This design was run with modified .lib files in place of the original ASAP7 PDK's. Gate delays, capacitances and power were changed (see the excerpt below), so these are not the results of the original ASAP7. The PDK's .lef, .gds and wire RC files are unchanged.

$ cat config.mk
export PLATFORM = asap7
export DESIGN_NAME = demux_word_collector
export DESIGN_NICKNAME = d
export VERILOG_FILES = /design/src/rtl/demux_word_collector.sv
export SDC_FILE = /design/constraint.sdc
export NUM_CORES = 1
export LEC_CHECK = 0
export BUFFER_PORTS_ARGS = -buffer_cell BUFx2_ASAP7_75t_R
export CORE_ASPECT_RATIO = 2
export CORE_MARGIN = 1
export CORE_UTILIZATION = 40
export CORNER = TC
export CTS_CLUSTER_SIZE = 10
export DETAILED_ROUTE_END_ITERATION = 6
export GPL_TIMING_DRIVEN = 0
export SYNTH_ARGS = -nofsm -noshare
export SYNTH_HDL_FRONTEND = slang
export SYNTH_SLANG_ARGS = --single-unit
export TC_NLDM_LIB_FILES = /design/modified/asap7sc7p5t_AO_RVT_TT_nldm_211120.lib /design/modified/asap7sc7p5t_INVBUF_RVT_TT_nldm_220122.lib /design/modified/asap7sc7p5t_OA_RVT_TT_nldm_211120.lib /design/modified/asap7sc7p5t_SIMPLE_RVT_TT_nldm_211120.lib /design/modified/asap7sc7p5t_SEQ_RVT_TT_nldm_220123.lib
export TNS_END_PERCENT = 1
$ cat constraint.sdc
# times in ps, capacitances in fF
create_clock -name clk -period 300 [get_ports clk]
set_input_delay 90 -clock clk [delete_from_list [all_inputs] [get_ports clk]]
set_output_delay 90 -clock clk [all_outputs]
set_load 0.5 [all_outputs]
$ cat src/rtl/demux_word_collector.sv
// Collects the four serial channels of a 1-to-4 bit demultiplexer into parallel words,
// buffers one completed word per channel, and drains them round-robin through a valid/ready port.
module demux_word_collector #(
   parameter int WIDTH = 8
) (
   input  logic             clk,
   input  logic             rst_n,
   input  logic             bit_vld,
   input  logic             s0,
   input  logic             s1,
   input  logic             y0,
   input  logic             y1,
   input  logic             y2,
   input  logic             y3,
   output logic             out_valid,
   input  logic             out_ready,
   output logic [WIDTH-1:0] out_data,
   output logic [1:0]       out_chan,
   output logic [3:0]       overflow
);

   localparam int CW = $clog2(WIDTH);
   localparam logic [CW-1:0] LAST_BIT = CW'(WIDTH - 1);

   // Per-channel assembly and hold storage
   logic [WIDTH-1:0] sr_reg   [4];
   logic [CW-1:0]    cnt_reg  [4];
   logic [WIDTH-1:0] hbuf_reg [4];
   logic [3:0]       hold_reg;
   logic [3:0]       overflow_reg;
   logic [1:0]       ptr_reg;

   // Output register
   logic             out_valid_reg;
   logic [WIDTH-1:0] out_data_reg;
   logic [1:0]       out_chan_reg;

   // Capture decode
   logic [1:0]       cap_chan;
   logic             cap_bit;
   logic [3:0]       y_vec;
   logic [3:0]       cap_vec;
   logic [3:0]       done_vec;
   logic [WIDTH-1:0] word_arr [4];

   // Arbitration
   logic [1:0]       win;
   logic             found;
   logic             load;
   logic [3:0]       drain;
   logic [1:0]       idx;

   assign y_vec    = {y3, y2, y1, y0};
   assign cap_chan = {s0, s1};
   assign cap_bit  = y_vec[cap_chan];

   generate
      for (genvar gi = 0; gi < 4; gi++) begin : g_chan
         assign cap_vec[gi]  = bit_vld && (cap_chan == 2'(gi));
         assign done_vec[gi] = cap_vec[gi] && (cnt_reg[gi] == LAST_BIT);
         // LSB-first shift: the newest bit enters at the top
         assign word_arr[gi] = {cap_bit, sr_reg[gi][WIDTH-1:1]};
      end
   endgenerate

   // Round-robin winner: first held word at or after ptr_reg
   always_comb begin
      win   = ptr_reg;
      found = 1'b0;
      idx   = ptr_reg;
      for (int i = 0; i < 4; i++) begin
         idx = ptr_reg + 2'(i);
         if (!found && hold_reg[idx]) begin
            found = 1'b1;
            win   = idx;
         end
      end
      load  = (!out_valid_reg || out_ready) && found;
      drain = 4'b0;
      if (load) begin
         drain[win] = 1'b1;
      end
   end

   always_ff @(posedge clk) begin
      if (!rst_n) begin
         for (int i = 0; i < 4; i++) begin
            sr_reg[i]   <= '0;
            cnt_reg[i]  <= '0;
            hbuf_reg[i] <= '0;
         end
         hold_reg     <= 4'b0;
         overflow_reg <= 4'b0;
      end else begin
         for (int i = 0; i < 4; i++) begin
            if (cap_vec[i]) begin
               sr_reg[i]  <= word_arr[i];
               cnt_reg[i] <= done_vec[i] ? '0 : cnt_reg[i] + 1'b1;
            end
            // A hold slot being drained this edge can accept the new word directly
            if (done_vec[i] && (!hold_reg[i] || drain[i])) begin
               hbuf_reg[i] <= word_arr[i];
               hold_reg[i] <= 1'b1;
            end else begin
               if (done_vec[i]) begin
                  overflow_reg[i] <= 1'b1;
               end
               if (drain[i]) begin
                  hold_reg[i] <= 1'b0;
               end
            end
         end
      end
   end

   always_ff @(posedge clk) begin
      if (!rst_n) begin
         out_valid_reg <= 1'b0;
         out_data_reg  <= '0;
         out_chan_reg  <= 2'd0;
         ptr_reg       <= 2'd0;
      end else if (load) begin
         out_valid_reg <= 1'b1;
         out_data_reg  <= hbuf_reg[win];
         out_chan_reg  <= win;
         ptr_reg       <= win + 2'd1;
      end else if (out_ready) begin
         out_valid_reg <= 1'b0;
      end
   end

   assign out_valid = out_valid_reg;
   assign out_data  = out_data_reg;
   assign out_chan  = out_chan_reg;
   assign overflow  = overflow_reg;

endmodule

$ cat asap7_excerpts/config.mk
# Some lines of asap7/config.mk
# The design's config.mk overrides what is set with ?=.
export DONT_USE_CELLS          = *x1p*_ASAP7* *xp*_ASAP7*
export DONT_USE_CELLS          += SDF* ICG*
export MIN_ROUTING_LAYER       ?= M2
export MIN_CLK_ROUTING_LAYER   ?= M4
export MAX_ROUTING_LAYER       ?= M7
$ cat asap7_excerpts/tech.lef
# Some lines of asap7/lef/asap7_tech_1x_201209.lef
LAYER M2
  TYPE ROUTING ;
  DIRECTION HORIZONTAL ;
  WIDTH 0.018 ;
  PITCH 0.045 0.036 ;
END M2
LAYER M3
  TYPE ROUTING ;
  DIRECTION VERTICAL ;
  PITCH 0.036 ;
  WIDTH 0.018 ;
END M3
LAYER M4
  TYPE ROUTING ;
  DIRECTION HORIZONTAL ;
  PITCH 0.048 ;
  WIDTH 0.024 ;
END M4
LAYER M5
  TYPE ROUTING ;
  DIRECTION VERTICAL ;
  PITCH 0.048 ;
  WIDTH 0.024 ;
END M5
LAYER M6
  TYPE ROUTING ;
  DIRECTION HORIZONTAL ;
  PITCH 0.064 ;
  WIDTH 0.032 ;
END M6
LAYER M7
  TYPE ROUTING ;
  DIRECTION VERTICAL ;
  PITCH 0.064 ;
  WIDTH 0.032 ;
  TYPE ROUTING ;
  DIRECTION VERTICAL ;
END M7
# Some lines of asap7/lef/asap7sc7p5t_28_R_1x_220121a.lef
SITE asap7sc7p5t
  CLASS CORE ;
  SIZE 0.054 BY 0.270 ;
END asap7sc7p5t
$ cat asap7_excerpts/setRC.tcl
# Some lines of asap7/setRC.tcl
# Resistance in kohm and capacitance in fF, per um of wire. Final timing uses extracted values instead.
set_layer_rc -layer M2 -resistance 4.62311E-02 -capacitance 1.84542E-01
set_layer_rc -layer M3 -resistance 3.63251E-02 -capacitance 1.53955E-01
set_layer_rc -layer M4 -resistance 2.03083E-02 -capacitance 1.89434E-01
set_layer_rc -layer M5 -resistance 1.93005E-02 -capacitance 1.71593E-01
set_layer_rc -layer M6 -resistance 1.18619E-02 -capacitance 1.76146E-01
set_layer_rc -layer M7 -resistance 1.25311E-02 -capacitance 1.47030E-01
set_wire_rc -signal -resistance 3.23151E-02 -capacitance 1.73323E-01
set_wire_rc -clock -resistance 5.13971E-02 -capacitance 1.44549E-01
$ cat asap7_excerpts/modified/cells.lib
/* Modified .lib (not the original ASAP7 values) */
/* An excerpt, not the whole library; the values are the modified ones that the flow read. It holds,
   for a selection of cell families, the type with the most total area after synthesis of run 1. It
   also covers part of the worst setup path after synthesis of run 1. Delay tables are given for
   some arcs of that path, cut to the rows and columns near its slews and loads. Where several
   tables fit an arc's edges, the slowest sets its delay; tables that set no delay on this path are
   left out. Further tables are examples, with their first few index points only. All files have the
   units and conditions of the first. Other cells, attributes and tables are omitted. */
/* /design/modified/asap7sc7p5t_AO_RVT_TT_nldm_211120.lib (modified) */
library (asap7sc7p5t_AO_RVT_TT_nldm_211120) {
  delay_model : table_lookup;
  capacitive_load_unit (1,ff);
  leakage_power_unit : "1pW";
  time_unit : "1ps";
  voltage_unit : "1V";
  nom_voltage : 0.7;
  lu_table_template (delay_template_7x7_x1) {
    variable_1 : input_net_transition;
    variable_2 : total_output_net_capacitance;
  }
  cell (AO21x1_ASAP7_75t_R) {
    area : 0.08748;
    pin (Y) {
      direction : output;
      function : "(A1 * A2) + (B)";
      timing () {
        related_pin : "B";
        timing_sense : positive_unate;
        timing_type : combinational;
        when : "(!A1 * A2)";
        cell_fall (delay_template_7x7_x1) {
          index_1 ("10, 20, 40, 80");
          index_2 ("2.88, 5.76");
          values ( \
            "22.1726, 29.2373", \
            "24.0322, 31.1022", \
            "27.3261, 34.4318", \
            "32.0863, 39.2994" \
          );
        }
      }
    }
    pin (A1) {
      direction : input;
      capacitance : 0.639429;
      rise_capacitance : 0.639429;
      fall_capacitance : 0.629601;
    }
    pin (A2) {
      direction : input;
      capacitance : 0.655523;
      rise_capacitance : 0.655523;
      fall_capacitance : 0.655051;
    }
    pin (B) {
      direction : input;
      capacitance : 0.656348;
      rise_capacitance : 0.649186;
      fall_capacitance : 0.656348;
    }
  }
  cell (AOI211x1_ASAP7_75t_R) {
    area : 0.17496;
    leakage_power () {
      value : 133.905;
    }
    pin (Y) {
      direction : output;
      function : "(!A1 * !B * !C) + (!A2 * !B * !C)";
    }
    pin (A1) {
      direction : input;
      capacitance : 0.944555;
      rise_capacitance : 0.935365;
      fall_capacitance : 0.944555;
    }
    pin (A2) {
      direction : input;
      capacitance : 1.04082;
      rise_capacitance : 1.02267;
      fall_capacitance : 1.04082;
    }
    pin (B) {
      direction : input;
      capacitance : 1.01277;
      rise_capacitance : 0.997007;
      fall_capacitance : 1.01277;
    }
    pin (C) {
      direction : input;
      capacitance : 1.10882;
      rise_capacitance : 1.10882;
      fall_capacitance : 1.10804;
    }
  }
}
/* /design/modified/asap7sc7p5t_INVBUF_RVT_TT_nldm_220122.lib (modified) */
library (asap7sc7p5t_INVBUF_RVT_TT_nldm_211120) {
  lu_table_template (delay_template_7x7_x1) {
    variable_1 : input_net_transition;
    variable_2 : total_output_net_capacitance;
  }
  cell (BUFx2_ASAP7_75t_R) {
    area : 0.0729;
    leakage_power () {
      value : 184.175;
    }
    pin (Y) {
      direction : output;
      function : "A";
      timing () {
        related_pin : "A";
        timing_sense : positive_unate;
        timing_type : combinational;
        cell_fall (delay_template_7x7_x1) {
          index_1 ("5, 10, 20, 40");
          index_2 ("5.76, 11.52");
          values ( \
            "14.9971, 20.4169", \
            "15.9533, 21.3734", \
            "17.9287, 23.4059", \
            "21.6752, 27.1171" \
          );
        }
      }
    }
    pin (A) {
      direction : input;
      capacitance : 0.55565;
      rise_capacitance : 0.55565;
      fall_capacitance : 0.555599;
    }
  }
  cell (INVx1_ASAP7_75t_R) {
    area : 0.04374;
    leakage_power () {
      value : 62.9253;
    }
    pin (Y) {
      direction : output;
      function : "!A";
      timing () {
        related_pin : "A";
        timing_sense : negative_unate;
        timing_type : combinational;
        cell_rise (delay_template_7x7_x1) {
          index_1 ("5, 10");
          index_2 ("0.72, 1.44");
          values ( \
            "6.49272, 9.25077", \
            "8.1774, 10.9189" \
          );
        }
      }
    }
    pin (A) {
      direction : input;
      capacitance : 0.669522;
      rise_capacitance : 0.669522;
      fall_capacitance : 0.669219;
    }
  }
}
/* /design/modified/asap7sc7p5t_OA_RVT_TT_nldm_211120.lib (modified) */
library (asap7sc7p5t_OA_RVT_TT_nldm_211120) {
  lu_table_template (delay_template_7x7_x1) {
    variable_1 : input_net_transition;
    variable_2 : total_output_net_capacitance;
  }
  power_lut_template (power_template_7x7_x1) {
    variable_1 : input_transition_time;
    variable_2 : total_output_net_capacitance;
  }
  cell (OA211x2_ASAP7_75t_R) {
    area : 0.11664;
    leakage_power () {
      value : 188.551;
    }
    pin (Y) {
      direction : output;
      function : "(A1 * B * C) + (A2 * B * C)";
      timing () {
        related_pin : "B";
        timing_sense : positive_unate;
        timing_type : combinational;
        when : "(A1 * !A2 * C)";
        cell_rise (delay_template_7x7_x1) {
          index_1 ("5, 10, 20");
          index_2 ("1.44, 2.88, 5.76");
          values ( \
            "27.6883, 31.9589, 39.0851", \
            "29.0044, 33.2706, 40.4007", \
            "31.4679, 35.7321, 42.8552" \
          );
        }
      }
      internal_power () {
        related_pin : "C";
        when : "(!A1 * A2 * B)";
        rise_power (power_template_7x7_x1) {
          index_1 ("5, 10, 20");
          index_2 ("1.44, 2.88, 5.76");
          values ( \
            "0.348481, 0.359928, 0.374553", \
            "0.344831, 0.356536, 0.372165", \
            "0.342232, 0.353039, 0.367728" \
          );
        }
      }
    }
    pin (A1) {
      direction : input;
      capacitance : 0.512497;
      rise_capacitance : 0.507279;
      fall_capacitance : 0.512497;
    }
    pin (A2) {
      direction : input;
      capacitance : 0.542753;
      rise_capacitance : 0.542484;
      fall_capacitance : 0.542753;
    }
    pin (B) {
      direction : input;
      capacitance : 0.413503;
      rise_capacitance : 0.413503;
      fall_capacitance : 0.406926;
    }
    pin (C) {
      direction : input;
      capacitance : 0.424677;
      rise_capacitance : 0.424677;
      fall_capacitance : 0.415649;
    }
  }
}
/* /design/modified/asap7sc7p5t_SIMPLE_RVT_TT_nldm_211120.lib (modified) */
library (asap7sc7p5t_SIMPLE_RVT_TT_nldm_211120) {
  lu_table_template (delay_template_7x7_x1) {
    variable_1 : input_net_transition;
    variable_2 : total_output_net_capacitance;
  }
  power_lut_template (power_template_7x7_x1) {
    variable_1 : input_transition_time;
    variable_2 : total_output_net_capacitance;
  }
  cell (AND3x1_ASAP7_75t_R) {
    area : 0.08748;
    leakage_power () {
      value : 191.444;
    }
    pin (Y) {
      direction : output;
      function : "(A * B * C)";
      timing () {
        related_pin : "A";
        timing_sense : positive_unate;
        timing_type : combinational;
        cell_rise (delay_template_7x7_x1) {
          index_1 ("5, 10");
          index_2 ("0.72, 1.44, 2.88");
          values ( \
            "12.7039, 14.8976, 18.6494", \
            "13.4554, 15.6766, 19.3853" \
          );
        }
      }
    }
    pin (A) {
      direction : input;
      capacitance : 0.589755;
      rise_capacitance : 0.589102;
      fall_capacitance : 0.589755;
    }
    pin (B) {
      direction : input;
      capacitance : 0.553015;
      rise_capacitance : 0.553015;
      fall_capacitance : 0.541101;
    }
    pin (C) {
      direction : input;
      capacitance : 0.55229;
      rise_capacitance : 0.55229;
      fall_capacitance : 0.539277;
    }
  }
  cell (NAND2x1_ASAP7_75t_R) {
    area : 0.08748;
    leakage_power () {
      value : 131.379;
    }
    pin (Y) {
      direction : output;
      function : "(!A) + (!B)";
      timing () {
        related_pin : "B";
        timing_sense : negative_unate;
        timing_type : combinational;
        cell_rise (delay_template_7x7_x1) {
          index_1 ("5, 10, 20");
          index_2 ("0.72, 1.44, 2.88");
          values ( \
            "5.97749, 8.15265, 12.3143", \
            "7.21502, 9.34971, 13.52", \
            "9.44896, 11.9137, 16.0826" \
          );
        }
      }
      internal_power () {
        related_pin : "B";
        rise_power (power_template_7x7_x1) {
          index_1 ("5, 10");
          index_2 ("0.72, 1.44, 2.88");
          values ( \
            "0.234613, 0.243946, 0.251505", \
            "0.225383, 0.232695, 0.241153" \
          );
        }
      }
    }
    pin (A) {
      direction : input;
      capacitance : 1.15851;
      rise_capacitance : 1.15851;
      fall_capacitance : 1.11615;
    }
    pin (B) {
      direction : input;
      capacitance : 1.15869;
      rise_capacitance : 1.15695;
      fall_capacitance : 1.15869;
    }
  }
  cell (NOR2x1_ASAP7_75t_R) {
    area : 0.08748;
    leakage_power () {
      value : 91.0897;
    }
    pin (Y) {
      direction : output;
      function : "(!A * !B)";
      timing () {
        related_pin : "A";
        timing_sense : negative_unate;
        timing_type : combinational;
        cell_rise (delay_template_7x7_x1) {
          index_1 ("5, 10, 20");
          index_2 ("0.72, 1.44");
          values ( \
            "6.07748, 7.91469", \
            "7.06208, 8.91379", \
            "8.62534, 10.6858" \
          );
        }
      }
    }
    pin (A) {
      direction : input;
      capacitance : 1.22166;
      rise_capacitance : 1.17577;
      fall_capacitance : 1.22166;
    }
    pin (B) {
      direction : input;
      capacitance : 1.24096;
      rise_capacitance : 1.24096;
      fall_capacitance : 1.23795;
    }
  }
  cell (OR3x1_ASAP7_75t_R) {
    area : 0.08748;
    leakage_power () {
      value : 107.677;
    }
    pin (Y) {
      direction : output;
      function : "(A) + (B) + (C)";
      timing () {
        related_pin : "B";
        timing_sense : positive_unate;
        timing_type : combinational;
        cell_fall (delay_template_7x7_x1) {
          index_1 ("10, 20, 40");
          index_2 ("0.72, 1.44, 2.88");
          values ( \
            "17.7138, 19.9368, 23.6183", \
            "19.199, 21.423, 25.1023", \
            "21.9768, 24.2279, 27.9374" \
          );
        }
      }
    }
    pin (A) {
      direction : input;
      capacitance : 0.609254;
      rise_capacitance : 0.609254;
      fall_capacitance : 0.607094;
    }
    pin (B) {
      direction : input;
      capacitance : 0.569654;
      rise_capacitance : 0.557995;
      fall_capacitance : 0.569654;
    }
    pin (C) {
      direction : input;
      capacitance : 0.569948;
      rise_capacitance : 0.557202;
      fall_capacitance : 0.569948;
    }
  }
  cell (OR4x1_ASAP7_75t_R) {
    area : 0.10206;
    pin (Y) {
      direction : output;
      function : "(A) + (B) + (C) + (D)";
      timing () {
        related_pin : "D";
        timing_sense : positive_unate;
        timing_type : combinational;
        cell_fall (delay_template_7x7_x1) {
          index_1 ("10, 20");
          index_2 ("2.88, 5.76, 11.52");
          values ( \
            "29.9712, 36.8237, 49.0414", \
            "31.1397, 37.9878, 50.2076" \
          );
        }
      }
    }
    pin (A) {
      direction : input;
      capacitance : 0.61406;
      rise_capacitance : 0.61406;
      fall_capacitance : 0.610273;
    }
    pin (B) {
      direction : input;
      capacitance : 0.568411;
      rise_capacitance : 0.557306;
      fall_capacitance : 0.568411;
    }
    pin (C) {
      direction : input;
      capacitance : 0.56421;
      rise_capacitance : 0.55314;
      fall_capacitance : 0.56421;
    }
    pin (D) {
      direction : input;
      capacitance : 0.584249;
      rise_capacitance : 0.571436;
      fall_capacitance : 0.584249;
    }
  }
  cell (XNOR2x2_ASAP7_75t_R) {
    area : 0.16038;
    leakage_power () {
      value : 234.172;
    }
    pin (Y) {
      direction : output;
      function : "(A * B) + (!A * !B)";
      timing () {
        related_pin : "A";
        timing_sense : positive_unate;
        timing_type : combinational;
        when : "B";
        cell_rise (delay_template_7x7_x1) {
          index_1 ("5, 10");
          index_2 ("1.44, 2.88");
          values ( \
            "12.2893, 14.3633", \
            "12.9372, 15.0109" \
          );
        }
      }
    }
    pin (A) {
      direction : input;
      capacitance : 1.20609;
      rise_capacitance : 1.20081;
      fall_capacitance : 1.20609;
    }
    pin (B) {
      direction : input;
      capacitance : 1.16603;
      rise_capacitance : 1.16603;
      fall_capacitance : 1.03635;
    }
  }
}
/* /design/modified/asap7sc7p5t_SEQ_RVT_TT_nldm_220123.lib (modified) */
library (asap7sc7p5t_SEQ_RVT_TT_nldm_220123) {
  lu_table_template (delay_template_7x7) {
    variable_1 : input_net_transition;
    variable_2 : total_output_net_capacitance;
  }
  power_lut_template (passive_power_template_7x1) {
    variable_1 : input_transition_time;
  }
  cell (DFFHQNx1_ASAP7_75t_R) {
    area : 0.2916;
    leakage_power () {
      value : 303.253;
    }
    pin (QN) {
      direction : output;
      function : "IQN";
      timing () {
        related_pin : "CLK";
        timing_sense : non_unate;
        timing_type : rising_edge;
        cell_rise (delay_template_7x7) {
          index_1 ("5, 10");
          index_2 ("0.72, 1.44");
          values ( \
            "39.3839, 43.4771", \
            "40.8335, 44.9313" \
          );
        }
      }
    }
    pin (CLK) {
      direction : input;
      capacitance : 0.574431;
      rise_capacitance : 0.574105;
      fall_capacitance : 0.574431;
      internal_power () {
        when : "(!D * !QN)";
        fall_power (passive_power_template_7x1) {
          index_1 ("5, 10");
          values ( \
            "0.659913, 0.655966" \
          );
        }
      }
    }
    pin (D) {
      direction : input;
      capacitance : 0.676175;
      rise_capacitance : 0.676175;
      fall_capacitance : 0.672404;
    }
    ff (IQN,IQNN) {
      clocked_on : "CLK";
      next_state : "!D";
    }
  }
}
# results with the modified .lib
Use of the excerpt's cells after synthesis of run 1:

Cells by type
* DFFHQNx1: count 93, total area 27.119 µm²
* OA211x2: count 67, total area 7.815 µm²
* NAND2x1: count 58, total area 5.074 µm²
* AOI211x1: count 17, total area 2.974 µm²
* INVx1: count 60, total area 2.624 µm²
* BUFx2: count 28, total area 2.041 µm²
* AND3x1: count 18, total area 1.575 µm²
* OR3x1: count 17, total area 1.487 µm²
* NOR2x1: count 10, total area 0.875 µm²
* XNOR2x2: count 5, total area 0.802 µm²
* AO21x1: count 9, total area 0.787 µm²
* OR4x1: count 2, total area 0.204 µm²
* other types (22): count 91, total area 10.381 µm²
* total: count 475, total area 63.758 µm²

Worst setup path after synthesis of run 1, arc by arc:

Ideal clock, no wire load.

* kind: input -> register
* arrival at the input port: 90.0 ps

Arc by arc
* BUFx2: timing arc A -> Y, transitions fall -> fall, input transition 0.0 ps, fanout 9, output load 6.15 fF, cell delay 14.4 ps
* OR3x1: timing arc B -> Y, transitions fall -> fall, input transition 13.9 ps, fanout 1, output load 0.56 fF, cell delay 17.8 ps
* BUFx2: timing arc A -> Y, transitions fall -> fall, input transition 6.8 ps, fanout 6, output load 5.77 fF, cell delay 15.3 ps
* OR4x1: timing arc D -> Y, transitions fall -> fall, input transition 13.3 ps, fanout 5, output load 4.36 fF, cell delay 33.9 ps
* AO21x1: timing arc B -> Y, transitions fall -> fall, input transition 23.7 ps, fanout 4, output load 4.03 fF, cell delay 27.5 ps
* BUFx2: timing arc A -> Y, transitions fall -> fall, input transition 22.7 ps, fanout 10, output load 7.27 fF, cell delay 19.9 ps
* NAND2x1: timing arc B -> Y, transitions fall -> rise, input transition 16.1 ps, fanout 1, output load 0.41 fF, cell delay 7.6 ps
* OA211x2: timing arc B -> Y, transitions rise -> rise, input transition 10.5 ps, fanout 1, output load 0.68 fF, cell delay 26.9 ps

* arrival time: 253.2 ps
* required time: 283.0 ps
* slack: 29.8 ps

# results with the modified .lib
==> results of run 1 <==
==> how the worst max path moves through the flow <==
| stage | cells after the start | startpoint | end |
|---|---|---|---|
| after global routing | 8 | hold_reg[3]$_SDFFE_PN0P_ | hbuf_reg[2][7]$_SDFFCE_PN0P_ |
| final | 8 | hold_reg[3]$_SDFFE_PN0P_ | hbuf_reg[2][7]$_SDFFCE_PN0P_ |
| after global placement | 9 | bit_vld | hbuf_reg[0][5]$_SDFFCE_PN0P_ |
| after detailed placement | 9 | bit_vld | hbuf_reg[0][5]$_SDFFCE_PN0P_ |
| after floorplan | 8 | s1 | hbuf_reg[0][5]$_SDFFCE_PN0P_ |
| after CTS | 8 | hold_reg[0]$_SDFFE_PN0P_ | hbuf_reg[2][7]$_SDFFCE_PN0P_ |
==> area by class of cell <==
type	instances	area [um2]
buffer	33	2.60
clock buffer	12	1.53
clock inverter	4	0.379
fill	774	84.3
inverter	64	2.90
multi-input combinational	285	31.1
sequential	93	27.1
tap	130	3.79
timing repair buffer	23	1.68
==> worst max-delay path, delay by kind of cell (launching register included) <==
family | cells | cell delay (ps)
flip-flops | 1 | 42
AND/OR/NAND/NOR | 1 | 13
AO/OA/AOI/OAI | 5 | 157
buffers and inverters | 2 | 29
==> cells by family (layout without fill, tap and decap cells) <==
logic type	count (synthesis)	after routing
AO/OA/AOI/OAI	146	146
AND/OR/NAND/NOR	134	134
buffers and inverters	97	136
flip-flops	93	93
XOR/XNOR	5	5
==> layout by cell type, fill, tap and decap left out <==
| master | Yosys | routed |
|---|---|---|
| NOR2x1 | 10 | 10 |
| BUFx3 | 3 | 3 |
| INVx5 | 0 | 3 |
| NOR2x2 | 1 | 1 |
| BUFx16f | 0 | 1 |
| AO211x2 | 1 | 1 |
| OR2x2 | 9 | 9 |
| AO21x1 | 9 | 9 |
| OA211x2 | 67 | 67 |
| AOI221x1 | 1 | 1 |
| AND2x2 | 14 | 14 |
| BUFx2 | 28 | 51 |
| AOI21x1 | 5 | 5 |
| INVx3 | 1 | 2 |
| AO32x1 | 3 | 3 |
| OR3x1 | 17 | 17 |
| NAND2x1 | 58 | 58 |
| OA21x2 | 20 | 20 |
| XNOR2x2 | 5 | 5 |
| OR4x1 | 2 | 2 |
| AO221x1 | 1 | 1 |
| INVx1 | 60 | 60 |
| AO22x1 | 2 | 2 |
| BUFx6f | 2 | 4 |
| AOI211x1 | 17 | 17 |
| AND3x1 | 18 | 18 |
| AO31x2 | 1 | 1 |
| BUFx4 | 0 | 9 |
| NOR3x1 | 1 | 1 |
| INVx4 | 1 | 1 |
| AO21x2 | 1 | 1 |
| DFFHQNx1 | 93 | 93 |
| OAI22x1 | 2 | 2 |
| INVx2 | 2 | 2 |
| OAI21x1 | 11 | 11 |
| OA31x2 | 5 | 5 |
| AND4x1 | 4 | 4 |
==> where the power goes <==
| part | switching [mW] | leakage, nW | internal, mW |
|---|---|---|---|
| Sequential | 0.00607 | 27.0 | 0.432 |
| Clock | 0.150 | 3.26 | 0.151 |
| Combinational | 0.0227 | 60.0 | 0.0278 |
| Total | 0.179 | 90.3 | 0.611 |
==> per-stage QoR <==
step | instance area [um2] | hold WS, ps | setup WS, ps | instances | power (mW)
finish | 71.1 | 44.0 | 43.7 | 644 | 0.790
detailed placement | 69.2 | 44.4 | 8.55 | 628 | 0.504
global placement | 69.2 | 43.6 | 9.82 | 628 | 0.504
CTS | 71.1 | 44.3 | 43.2 | 644 | 0.794
floorplan | 63.8 | 42.8 | 29.8 | 475 | 0.495
global route | 71.1 | 45.9 | 33.5 | 644 | 0.804
==> layer usage <==
layer | track usage (%) | routed length (um)
M6 | 0 | 0
M5 | 2.44 | 26
M3 | 18.0 | 753
M4 | 1.57 | 48
M7 | 0 | 0
M2 | 13.5 | 447
==> PnR_summary.wiki, run 1 <==
{| class="wikitable"
! Metric !! Value
|-
| TritonCTS buffer count || 9
|-
| Critical path start-end classification || reg -> reg
|-
| Die height || 19.9 um
|-
| Count of nets after finishing || 519
|-
| Count of clock tree sinks || 93
|-
| Hold worst-path end || overflow[1]$_SDFFE_PN0P_
|-
| Final period util || 85.4%
|-
| Synth async-reset ratio || 0%
|-
| Largest fanout of any net on the critical path || 10
|-
| RePlAce Congestion || 0.579
|-
| Area Growth Syn to Fin || 11.6%
|-
| Slew at the pin closest to its max-slew limit || 87.9 ps
|-
| Cell depth of the worst hold path || 1
|-
| Minimum clock period || 256 ps
|-
| # resized after CTS || 0
|-
| Post-synth top cells || DFFHQNx1, OA211x2, INVx1
|-
| Relative slew slack || 72.5%
|-
| Starting DRC count in detailed routing || 123
|-
| Class of the most critical hold timing path || reg -> reg
|-
| Flip-flop count of the largest register, all copies and words added || 32
|-
| Sum of overflow across all layers after global routing || 0
|-
| Max-cap violation count || 0
|-
| Area of the placeable core || 155 um2
|-
| Final routed wirelength across all metal layers || 1280 um
|-
| Area share of fa/ha/maj cells after synthesis || 0%
|-
| Most used standard cell by instance count after synthesis || DFFHQNx1
|-
| Arrival time reported for the critical path endpoint || 285 ps
|-
| Number of routed nets with antenna violations || 0
|-
| Via count of the first global-routing pass || 3897
|-
| Count of mapped cells out of synthesis || 475
|-
| Fraction of the mapped netlist area in compound gates || 28.9%
|-
| Reg2reg end || hbuf_reg[2][7]$_SDFFCE_PN0P_
|-
| Fmax || 3.90 GHz
|-
| Pre-Repair DR Iteration Count || 4
|-
| Leading cell types by total area after synthesis || DFFHQNx1, OA211x2, NAND2x1
|-
| Unrepaired setup endpoints after global routing || no
|-
| Pin count of the biggest net entering global routing || 16
|-
| Total of warnings raised by yosys || 1
|-
| Startpoint type of the worst setup path || flop
|-
| DR vias || 4134
|-
| Slowest-stage cell, CP || OA31x2
|-
| Worst VDD drop || 3120 uV
|-
| Syn avg cell area || 0.134 um2
|-
| Finished Core Util || 45.8%
|-
| Dominant combinational cell family by area after synthesis || compound AO/OA/AOI/OAI gates
|-
| Post-CTS setup-driven buffer insertion count || 0
|-
| Flip-flop and latch count after synthesis || 93
|-
| Total power per unit cell area || 11100 mW/mm2
|-
| Global-route wire length before repair || 2000 um
|-
| Worst Skew || 3.91 ps
|-
| Fraction of the mapped netlist area in simple logic gates || 18.7%
|-
| Number of buffers on the longest clock path || 2
|-
| Length in cells of the worst reg-to-reg path || 8
|-
| Effective utilization at floorplan || 41.0%
|-
| Number of H-tree levels || 3
|-
| Antenna cell count || 0
|-
| Avg Vias per Cell || 6.42
|-
| Register area share after synthesis || 42.5%
|-
| Hpwl dp || 983 um
|-
| Syn nets || 485
|-
| Run status || complete, no violations
|-
| Total count of max-transition violations in the final report || 0
|-
| Post-synth top area share || 42.5%
|-
| Area leader, netlist || DFFHQNx1
|-
| Final routed wire length divided by cell count || 1.98 um
|-
| XOR/XNOR Fraction of Synth Area || 1.26%
|-
| Startpoint of the tightest hold check path || overflow[1]$_SDFFE_PN0P_
|-
| Area of the mapped netlist || 63.8 um2
|-
| Number of distinct standard cells referenced by the synthesized netlist || 34
|-
| Critical path cell sequence || BUFx3 > AND2x2 > OA21x2 > AOI221x1 > OA31x2 > BUFx6f > OA211x2 > AO21x2
|-
| Source of the worst register-to-register timing path || hold_reg[3]$_SDFFE_PN0P_
|-
| Setup Viol. Count Final || 0
|-
| Total of buffers placed on input and output ports || 23
|-
| Setup total negative slack || 0 ps
|-
| Residual DRC || 0
|-
| Total Die Area || 217 um2
|-
| Critical Path Sink Type || flop
|-
| CTS tree || done
|-
| Clock tree root buffer cell || BUFx4
|-
| Peak per-stage delay on the critical path || 57 ps
|-
| Static leakage power || 90.3 nW
|-
| Core Rows || 65
|-
| Top_reg_cell synth || DFFHQNx1
|-
| Slack of the worst reg-to-reg path || 44 ps
|-
| Number of hold-repair buffers added at the cts stage || 0
|-
| Clock Latency Late Sink || 38 ps
|-
| Die width || 10.9 um
|-
| I/O pin count || 25
|-
| Clock transition at the registers of the reported paths || 18 ps
|-
| Endpoint required time on the critical path || 329 ps
|-
| Final Hold Violating Endpoints || 0
|-
| Total routing resource utilization after global routing || 7.42%
|-
| Fraction of layout cells with a size suffix above 1 || 38.9%
|}
Power figures use the tool's default switching activity.
==> run 2, diff against run 1 <==
- ABC_AREA: unset -> 1
# results with the modified .lib
==> run 2 against run 1 <==
  * Sequential power rose by 9.1%
  * Cell area grew 5.6%
  * Die area up 3.5%
  * Total power rose by 110%
  * Count of clock-buffer cells in the layout is 1 higher
  * Critical endpoint is now hbuf_reg[3][6]$_SDFFCE_PN0P_
  * Largest power group is now combinational cells
  * Highest routed layer unchanged
==> PnR_summary.wiki, run 2 <==
{| class="wikitable"
! Metric !! Value
|-
| Peak per-stage delay on the critical path || 66 ps (+9 ps)
|-
| Total of buffers placed on input and output ports || 24 (+4.3%)
|-
| Residual DRC || 0 (unchanged)
|-
| Source of the worst register-to-register timing path || ptr_reg[0]$_SDFFE_PN0P_
|-
| Most used standard cell by instance count after synthesis || INVx1
|-
| I/O pin count || 25 (unchanged)
|-
| TritonCTS buffer count || 9 (unchanged)
|-
| Endpoint required time on the critical path || 327 ps (-2 ps)
|-
| Critical Path Sink Type || flop
|-
| Arrival time reported for the critical path endpoint || 318 ps (+33 ps)
|-
| Unrepaired setup endpoints after global routing || no
|-
| Count of nets after finishing || 575 (+11%)
|-
| Number of routed nets with antenna violations || 0 (unchanged)
|-
| Total power per unit cell area || 21700 mW/mm2 (+96%)
|-
| Setup Viol. Count Final || 0 (unchanged)
|-
| Reg2reg end || hbuf_reg[3][6]$_SDFFCE_PN0P_
|-
| Post-synth top area share || 40.9% (-1.7 points)
|-
| Syn nets || 537 (+11%)
|-
| Total Die Area || 225 um2 (+3.5%)
|-
| Internal Power || 1.05 mW (+73%)
|-
| Area Growth Syn to Fin || 13.2%
|-
| Clock power frac || 21.5% (-17 points)
|-
| Critical path cell sequence || INVx4 > NAND2x1 > AOI21x1 > OR2x2 > AND3x2 > AND2x4 > INVx2 > AOI21x1 > NOR2x1 > NOR2x2 > NOR2x2 > NOR2x2 > NAND2x1 > NAND2x1
|-
| Avg Vias per Cell || 5.87 (-8.6%)
|-
| Largest fanout of any net on the critical path || 7 (-3)
|-
| Fmax || 3.43 GHz (-12%)
|-
| Reported net switching power || 0.576 mW (+220%)
|-
| Hold worst-path end || hbuf_reg[3][2]$_SDFFCE_PN0P_
|-
| Number of buffers on the longest clock path || 2 (unchanged)
|-
| Post-synth top cells || INVx1, DFFHQNx1, NAND2x1
|-
| Total of warnings raised by yosys || 1 (unchanged)
|-
| Switching power share of the total || 35.3% (+13 points)
|-
| CTS tree || done
|-
| Flip-flop and latch count after synthesis || 93 (unchanged)
|-
| Syn avg cell area || 0.126 um2 (-6.2%)
|-
| Effective utilization at floorplan || 40.4% (-0.59 points)
|-
| Core Rows || 67 (+3.1%)
|-
| Most common cell after layout, fill and taps aside || INVx1
|-
| Startpoint type of the worst setup path || flop
|-
| Count of mapped cells out of synthesis || 527 (+11%)
|-
| Final routed wire length divided by cell count || 1.73 um (-13%)
|-
| Cell depth of the worst hold path || 2 (+1)
|-
| Slowest-stage cell, CP || DFFHQNx2
|-
| Die height || 20.2 um (+1.8%)
|-
| Static leakage power || 86.4 nW (-4.3%)
|-
| Length in cells of the worst reg-to-reg path || 14 (+6)
|-
| Final routed wirelength across all metal layers || 1220 um (-4.7%)
|-
| Max-cap violation count || 0 (unchanged)
|-
| RePlAce Congestion || 0.566 (-2.1%)
|-
| Die width || 11.1 um (+1.6%)
|-
| Pre-Repair DR Iteration Count || 3 (-1)
|-
| Pin count of the biggest net entering global routing || 16 (unchanged)
|-
| Class of the most critical hold timing path || reg -> reg
|-
| Fraction of layout cells with a size suffix above 1 || 22.8% (-16 points)
|-
| Worst VDD drop || 7030 uV (+130%)
|-
| Worst Skew || 3.62 ps (-0.292 ps)
|-
| Highest-count cells in the layout ignoring fill and taps || INVx1, DFFHQNx1, NAND2x1
|-
| Via count of the first global-routing pass || 4013 (+3.0%)
|-
| Area of the mapped netlist || 66.4 um2 (+4.1%)
|-
| Critical path start-end classification || reg -> reg
|-
| Leading cell types by total area after synthesis || DFFHQNx1, NAND2x1, INVx1
|-
| Number of H-tree levels || 3 (unchanged)
|-
| Relative slew slack || 75.2% (+2.7 points)
|-
| Slew at the pin closest to its max-slew limit || 79.2 ps (-8.62 ps)
|-
| Startpoint of the tightest hold check path || sr_reg[3][3]$_SDFFCE_PN0P_
|-
| Slack of the worst reg-to-reg path || 9 ps (-35 ps)
|-
| Run status || complete, no violations
|-
| Global-route wire length before repair || 1950 um (-2.4%)
|-
| Number of hold-repair buffers added at the cts stage || 0 (unchanged)
|-
| Synth async-reset ratio || 0% (unchanged)
|-
| Antenna cell count || 0 (unchanged)
|-
| Hpwl dp || 967 um (-1.7%)
|-
| Clock Latency Late Sink || 38 ps (about the same)
|-
| Clock transition at the registers of the reported paths || 18 ps (about the same)
|-
| Total routing resource utilization after global routing || 6.91% (-0.51 points)
|-
| Area leader, netlist || DFFHQNx1
|-
| Starting DRC count in detailed routing || 52 (-58%)
|-
| Setup total negative slack || 0 ps (unchanged)
|-
| Flip-flop count of the largest register, all copies and words added || 32 (unchanged)
|-
| Sequential share of power || 29.3% (-26 points)
|-
| Area of the placeable core || 164 um2 (+5.6%)
|-
| Final period util || 97.1% (+12 points)
|-
| Part of the total power dissipated in combinational logic || 49.2% (+43 points)
|-
| Minimum clock period || 291 ps (+35.0 ps)
|-
| Clock tree root buffer cell || BUFx4
|-
| Sum of internal, switching and leakage power || 1.63 mW (+110%)
|-
| Finished Core Util || 45.8% (about the same)
|-
| Final Hold Violating Endpoints || 0 (unchanged)
|-
| DR vias || 4132 (-0.048%)
|-
| Number of distinct standard cells referenced by the synthesized netlist || 31 (-8.8%)
|-
| Register area share after synthesis || 40.9% (-1.7 points)
|-
| Total count of max-transition violations in the final report || 0 (unchanged)
|-
| Count of clock tree sinks || 93 (unchanged)
|-
| Sum of overflow across all layers after global routing || 0 (unchanged)
|-
| Top_reg_cell synth || DFFHQNx1
|}
==> run 2: changes by cell type in the layout (fill, tap and decap cells not counted), moves of 14 or more <==
cell / previous run / this run
OA211x2: 67 / 5
AOI211x1: 17 / 2
NAND2x1: 58 / 74
INVx1: 60 / 93
OR4x1: 2 / 16
AOI21x1: 5 / 25
NAND3x1: 0 / 19
AO22x1: 2 / 28
NOR2x1: 10 / 27
==> run 2: final cells by class <==
class,count,area (um2)
multi-input combinational,315,33.2
tap,134,3.91
sequential,93,27.2
timing repair buffer,27,2.07
buffer,20,1.81
clock buffer,13,2.03
clock inverter,3,0.467
inverter,99,4.46
fill,871,89.0
==> run 2: cells by family after synthesis <==
logic type / Yosys count / synth area share (%)
AOI/OAI and AO/OA: 104 / 18.7
xor gates and xnor gates: 4 / 0.989
buffers and inverters: 119 / 9.23
DFF: 93 / 40.9
and+or+nand+nor: 207 / 30.2
==> run 2: worst max path at each step <==
stage / depth (start not counted) / slack, ps / end / from
floorplan: 12 / 21 / hbuf_reg[3][0]$_SDFFCE_PN0P_ / ptr_reg[0]$_SDFFE_PN0P_
global placement: 14 / -15 / hbuf_reg[0][2]$_SDFFCE_PN0P_ / hold_reg[1]$_SDFFE_PN0P_
detailed placement: 14 / -15 / hbuf_reg[0][2]$_SDFFCE_PN0P_ / hold_reg[1]$_SDFFE_PN0P_
CTS: 13 / 2 / hbuf_reg[1][5]$_SDFFCE_PN0P_ / ptr_reg[0]$_SDFFE_PN0P_
global route: 14 / 0.7 / hbuf_reg[3][6]$_SDFFCE_PN0P_ / ptr_reg[0]$_SDFFE_PN0P_
finish: 14 / 9 / hbuf_reg[3][6]$_SDFFCE_PN0P_ / ptr_reg[0]$_SDFFE_PN0P_
==> run 2: metal layers <==
metal / routed length (um) / GRT usage, %
M7: 0 / 0
M6: 0 / 0
M5: 24 / 1.94
M4: 47 / 1.51
M3: 714 / 16.7
M2: 430 / 12.7
==> run 2: metrics by stage <==
step / instance area, um2 / hold slack [ps] / cells / setup WS, ps
after floorplan: 66.4 / 45.3 / 527 / 20.7
final: 75.1 / 46.9 / 704 / 8.65
after detailed placement: 72.0 / 47.4 / 685 / -15.2
after global placement: 72.0 / 47.2 / 685 / -14.9
after global routing: 75.1 / 48.3 / 704 / 0.704
after CTS: 74.8 / 46.7 / 703 / 2.26
==> run 2: worst max-delay path, delay by kind of cell (launching register included) <==
kind / cells / cell delay [ps]
simple gates: 10 / 136
flops: 1 / 66
compound gates: 2 / 45
buf+inv: 2 / 27
==> run 2: what timing repair did <==
| item | in CTS | in global routing |
|---|---|---|
| endpoints found under the setup margin | 40 | 30 |
| setup buffers | 2 | 1 |
| pin swaps | 2 | 3 |
| gates resized for setup | 5 | 7 |
==> run 2: power groups by stage <==
stage | clock network [mW] | logic, mW | registers, mW
after global routing | 0.363 | 0.831 | 0.479
after CTS | 0.351 | 0.792 | 0.478
after global placement | 0 | 0.772 | 0.493
after detailed placement | 0 | 0.776 | 0.493
after floorplan | 0 | 0.690 | 0.492
final | 0.350 | 0.803 | 0.478
==> run 3, diff against run 2 <==
- CORE_UTILIZATION: 40 -> 61
- PLACE_DENSITY: unset -> 0.81
# results with the modified .lib
==> run 3 against run 2 <==
  * Flip-flop and latch count stayed put
  * First-iteration DRC count shrank 19%
  * Routed wire length down 5.3%
  * Clock power decreased by 6.0%
  * Count of clock-buffer cells in the layout decreased by 2
  * Total power up 0.35%
  * Hold slack better by 0.67 ps
==> PnR_summary.wiki, run 3 (synthesis results as in run 2) <==
{| class="wikitable"
! Metric !! Value
|-
| Arrival time reported for the critical path endpoint || 315 ps (-3 ps)
|-
| Flip-flop count of the largest register, all copies and words added || 32 (unchanged)
|-
| Pre-Repair DR Iteration Count || 3 (unchanged)
|-
| Final Hold Violating Endpoints || 0 (unchanged)
|-
| Run status || complete, no violations
|-
| Setup total negative slack || 0 ps (unchanged)
|-
| Via count of the first global-routing pass || 4096 (+2.1%)
|-
| Final routed wire length divided by cell count || 1.69 um (-2.0%)
|-
| Number of routed nets with antenna violations || 0 (unchanged)
|-
| Count of nets after finishing || 577 (+0.35%)
|-
| Total count of max-transition violations in the final report || 0 (unchanged)
|-
| Post-layout instance count excluding filler cells || 680 (-3.4%)
|-
| CTS tree || done
|-
| Clock transition at the registers of the reported paths || 19 ps (about the same)
|-
| Cell depth of the worst hold path || 2 (unchanged)
|-
| RePlAce Congestion || 0.571 (+0.90%)
|-
| I/O pin count || 25 (unchanged)
|-
| Minimum clock period || 289 ps (-2.25 ps)
|-
| Total Die Area || 157 um2 (-30%)
|-
| Avg Vias per Cell || 6.21 (+5.9%)
|-
| Worst Skew || 3.76 ps (+0.142 ps)
|-
| DR vias || 4226 (+2.3%)
|-
| TritonCTS buffer count || 9 (unchanged)
|-
| Fraction of layout cells with a size suffix above 1 || 22.6% (-0.25 points)
|-
| Setup Viol. Count Final || 0 (unchanged)
|-
| Clock power frac || 20.1% (-1.4 points)
|-
| Pin count of the biggest net entering global routing || 18 (+2)
|-
| Max-cap violation count || 0 (unchanged)
|-
| Fmax || 3.46 GHz (+0.78%)
|-
| Core Rows || 54 (-19%)
|-
| Critical path start-end classification || reg -> reg
|-
| Static leakage power || 86.0 nW (-0.46%)
|-
| Final routed wirelength across all metal layers || 1150 um (-5.3%)
|-
| Antenna cell count || 0 (unchanged)
|-
| Die height || 16.7 um (-17%)
|-
| Relative slew slack || 76.0% (+0.73 points)
|-
| Number of H-tree levels || 3 (unchanged)
|-
| Unrepaired setup endpoints after global routing || no
|-
| Hpwl dp || 904 um (-6.5%)
|-
| Total routing resource utilization after global routing || 9.44% (+2.5 points)
|-
| Length in cells of the worst reg-to-reg path || 14 (unchanged)
|-
| Number of hold-repair buffers added at the cts stage || 0 (unchanged)
|-
| Area Growth Syn to Fin || 12.5%
|-
| Internal Power || 1.04 mW (-1.0%)
|-
| Part of the total power dissipated in combinational logic || 50.7% (+1.5 points)
|-
| Largest fanout of any net on the critical path || 10 (+3)
|-
| Reported net switching power || 0.592 mW (+2.9%)
|-
| Sequential share of power || 29.2% (about the same)
|-
| Placement-stage worst setup slack || -12.8 ps (+2.36 ps)
|-
| Slew at the pin closest to its max-slew limit || 76.9 ps (-2.34 ps)
|-
| Final period util || 96.4% (-0.75 points)
|-
| Residual DRC || 0 (unchanged)
|-
| Starting DRC count in detailed routing || 42 (-19%)
|-
| Total of buffers placed on input and output ports || 24 (unchanged)
|-
| Class of the most critical hold timing path || reg -> reg
|-
| Startpoint type of the worst setup path || flop
|-
| Highest-count cells in the layout ignoring fill and taps || INVx1, DFFHQNx1, NAND2x1
|-
| Count of clock tree sinks || 93 (unchanged)
|-
| Switching power share of the total || 36.2% (+0.89 points)
|-
| Endpoint required time on the critical path || 326 ps (about the same)
|-
| Area of the placeable core || 107 um2 (-35%)
|-
| Most common cell after layout, fill and taps aside || INVx1
|-
| Sum of internal, switching and leakage power || 1.64 mW (+0.35%)
|-
| Worst VDD drop || 7350 uV (+4.6%)
|-
| Clock tree root buffer cell || BUFx4
|-
| Number of placed instances, taps included || 659 (-3.8%)
|-
| Number of buffers on the longest clock path || 2 (unchanged)
|-
| Die width || 9.37 um (-16%)
|-
| Effective utilization at floorplan || 62.0% (+22 points)
|-
| Smallest setup slack after layout || 10.9 ps (+2.25 ps)
|-
| Sum of overflow across all layers after global routing || 0 (unchanged)
|-
| Global-route wire length before repair || 1900 um (-2.9%)
|-
| Critical Path Sink Type || flop
|-
| Total power per unit cell area || 21900 mW/mm2 (+0.92%)
|-
| Clock Latency Late Sink || 37 ps (about the same)
|}
## run 3: critical path, stage by stage, from the launching register on
cell,delay (ps)
DFFHQNx2,62
INVx1,26
NAND2x1,18
AOI21x1,10
NOR2x1,9
AND3x2,21
AND2x2,14
NOR2x1,12
NOR2x2,18
NAND2x1,12
NOR2x1,10
NOR2x1,9
BUFx2,19
OR4x1,24
NAND2x1,9
## run 3: path summary, 6_finish.rpt
check | slack [ps] | from | end
worst max-delay path | 11 | hold_reg[1]$_SDFFE_PN0P_ | hbuf_reg[2][5]$_SDFFCE_PN0P_
worst min-delay path | 48 | sr_reg[3][1]$_SDFFCE_PN0P_ | hbuf_reg[3][0]$_SDFFCE_PN0P_
worst max register to register | 11 | hold_reg[1]$_SDFFE_PN0P_ | hbuf_reg[2][5]$_SDFFCE_PN0P_
worst min register to register | 48 | sr_reg[3][1]$_SDFFCE_PN0P_ | hbuf_reg[3][0]$_SDFFCE_PN0P_
## run 3: what timing repair did
action,4_1_cts,5_1_grt
gates resized for setup,3,2
endpoints found under the setup margin,40,41
endpoints found under the hold margin,0,0
setup buffers,2,3
pin swaps,1,2
## run 3: final cells by class
class                           instances  area (um2)
Fill cell                             599        32.4
Multi-Input combinational cell        315        33.1
Clock inverter                          5        1.17
Buffer                                 20        1.72
Inverter                               99        4.43
Clock buffer                           11        1.56
Timing Repair Buffer                   29        2.36
Tap cell                              108        3.15
Sequential cell                        93        27.2
## run 3: through the flow
| stage | hold slack [ps] | util (%) | instance area, um2 |
|---|---|---|---|
| floorplan | 45.3 | - | 66.4 |
| global placement | 47.1 | 66.5 | 71.3 |
| detailed placement | 47.2 | 66.5 | 71.3 |
| CTS | 47.3 | 69.3 | 74.3 |
| global route | 49.5 | 69.7 | 74.7 |
| finish | 47.5 | 69.7 | 74.7 |
## run 3: power groups by stage
stage          clock [mW]  sequential [mW]  combinational [mW]
3_5_place_dp            0            0.494               0.774
4_1_cts             0.330            0.478               0.797
3_3_place_gp            0            0.493               0.767
2_1_floorplan           0            0.492               0.690
6_report            0.329            0.478               0.830
5_1_grt             0.338            0.479               0.856
## run 3: layer usage
layer,GRT usage (%),routed length [um],vias to the layer above
M7,0,0,-
M6,0,0,0
M5,2.74,27,0
M4,2.11,54,21
M3,22.8,680,118
M2,17.5,388,2301
M1,-,-,1786
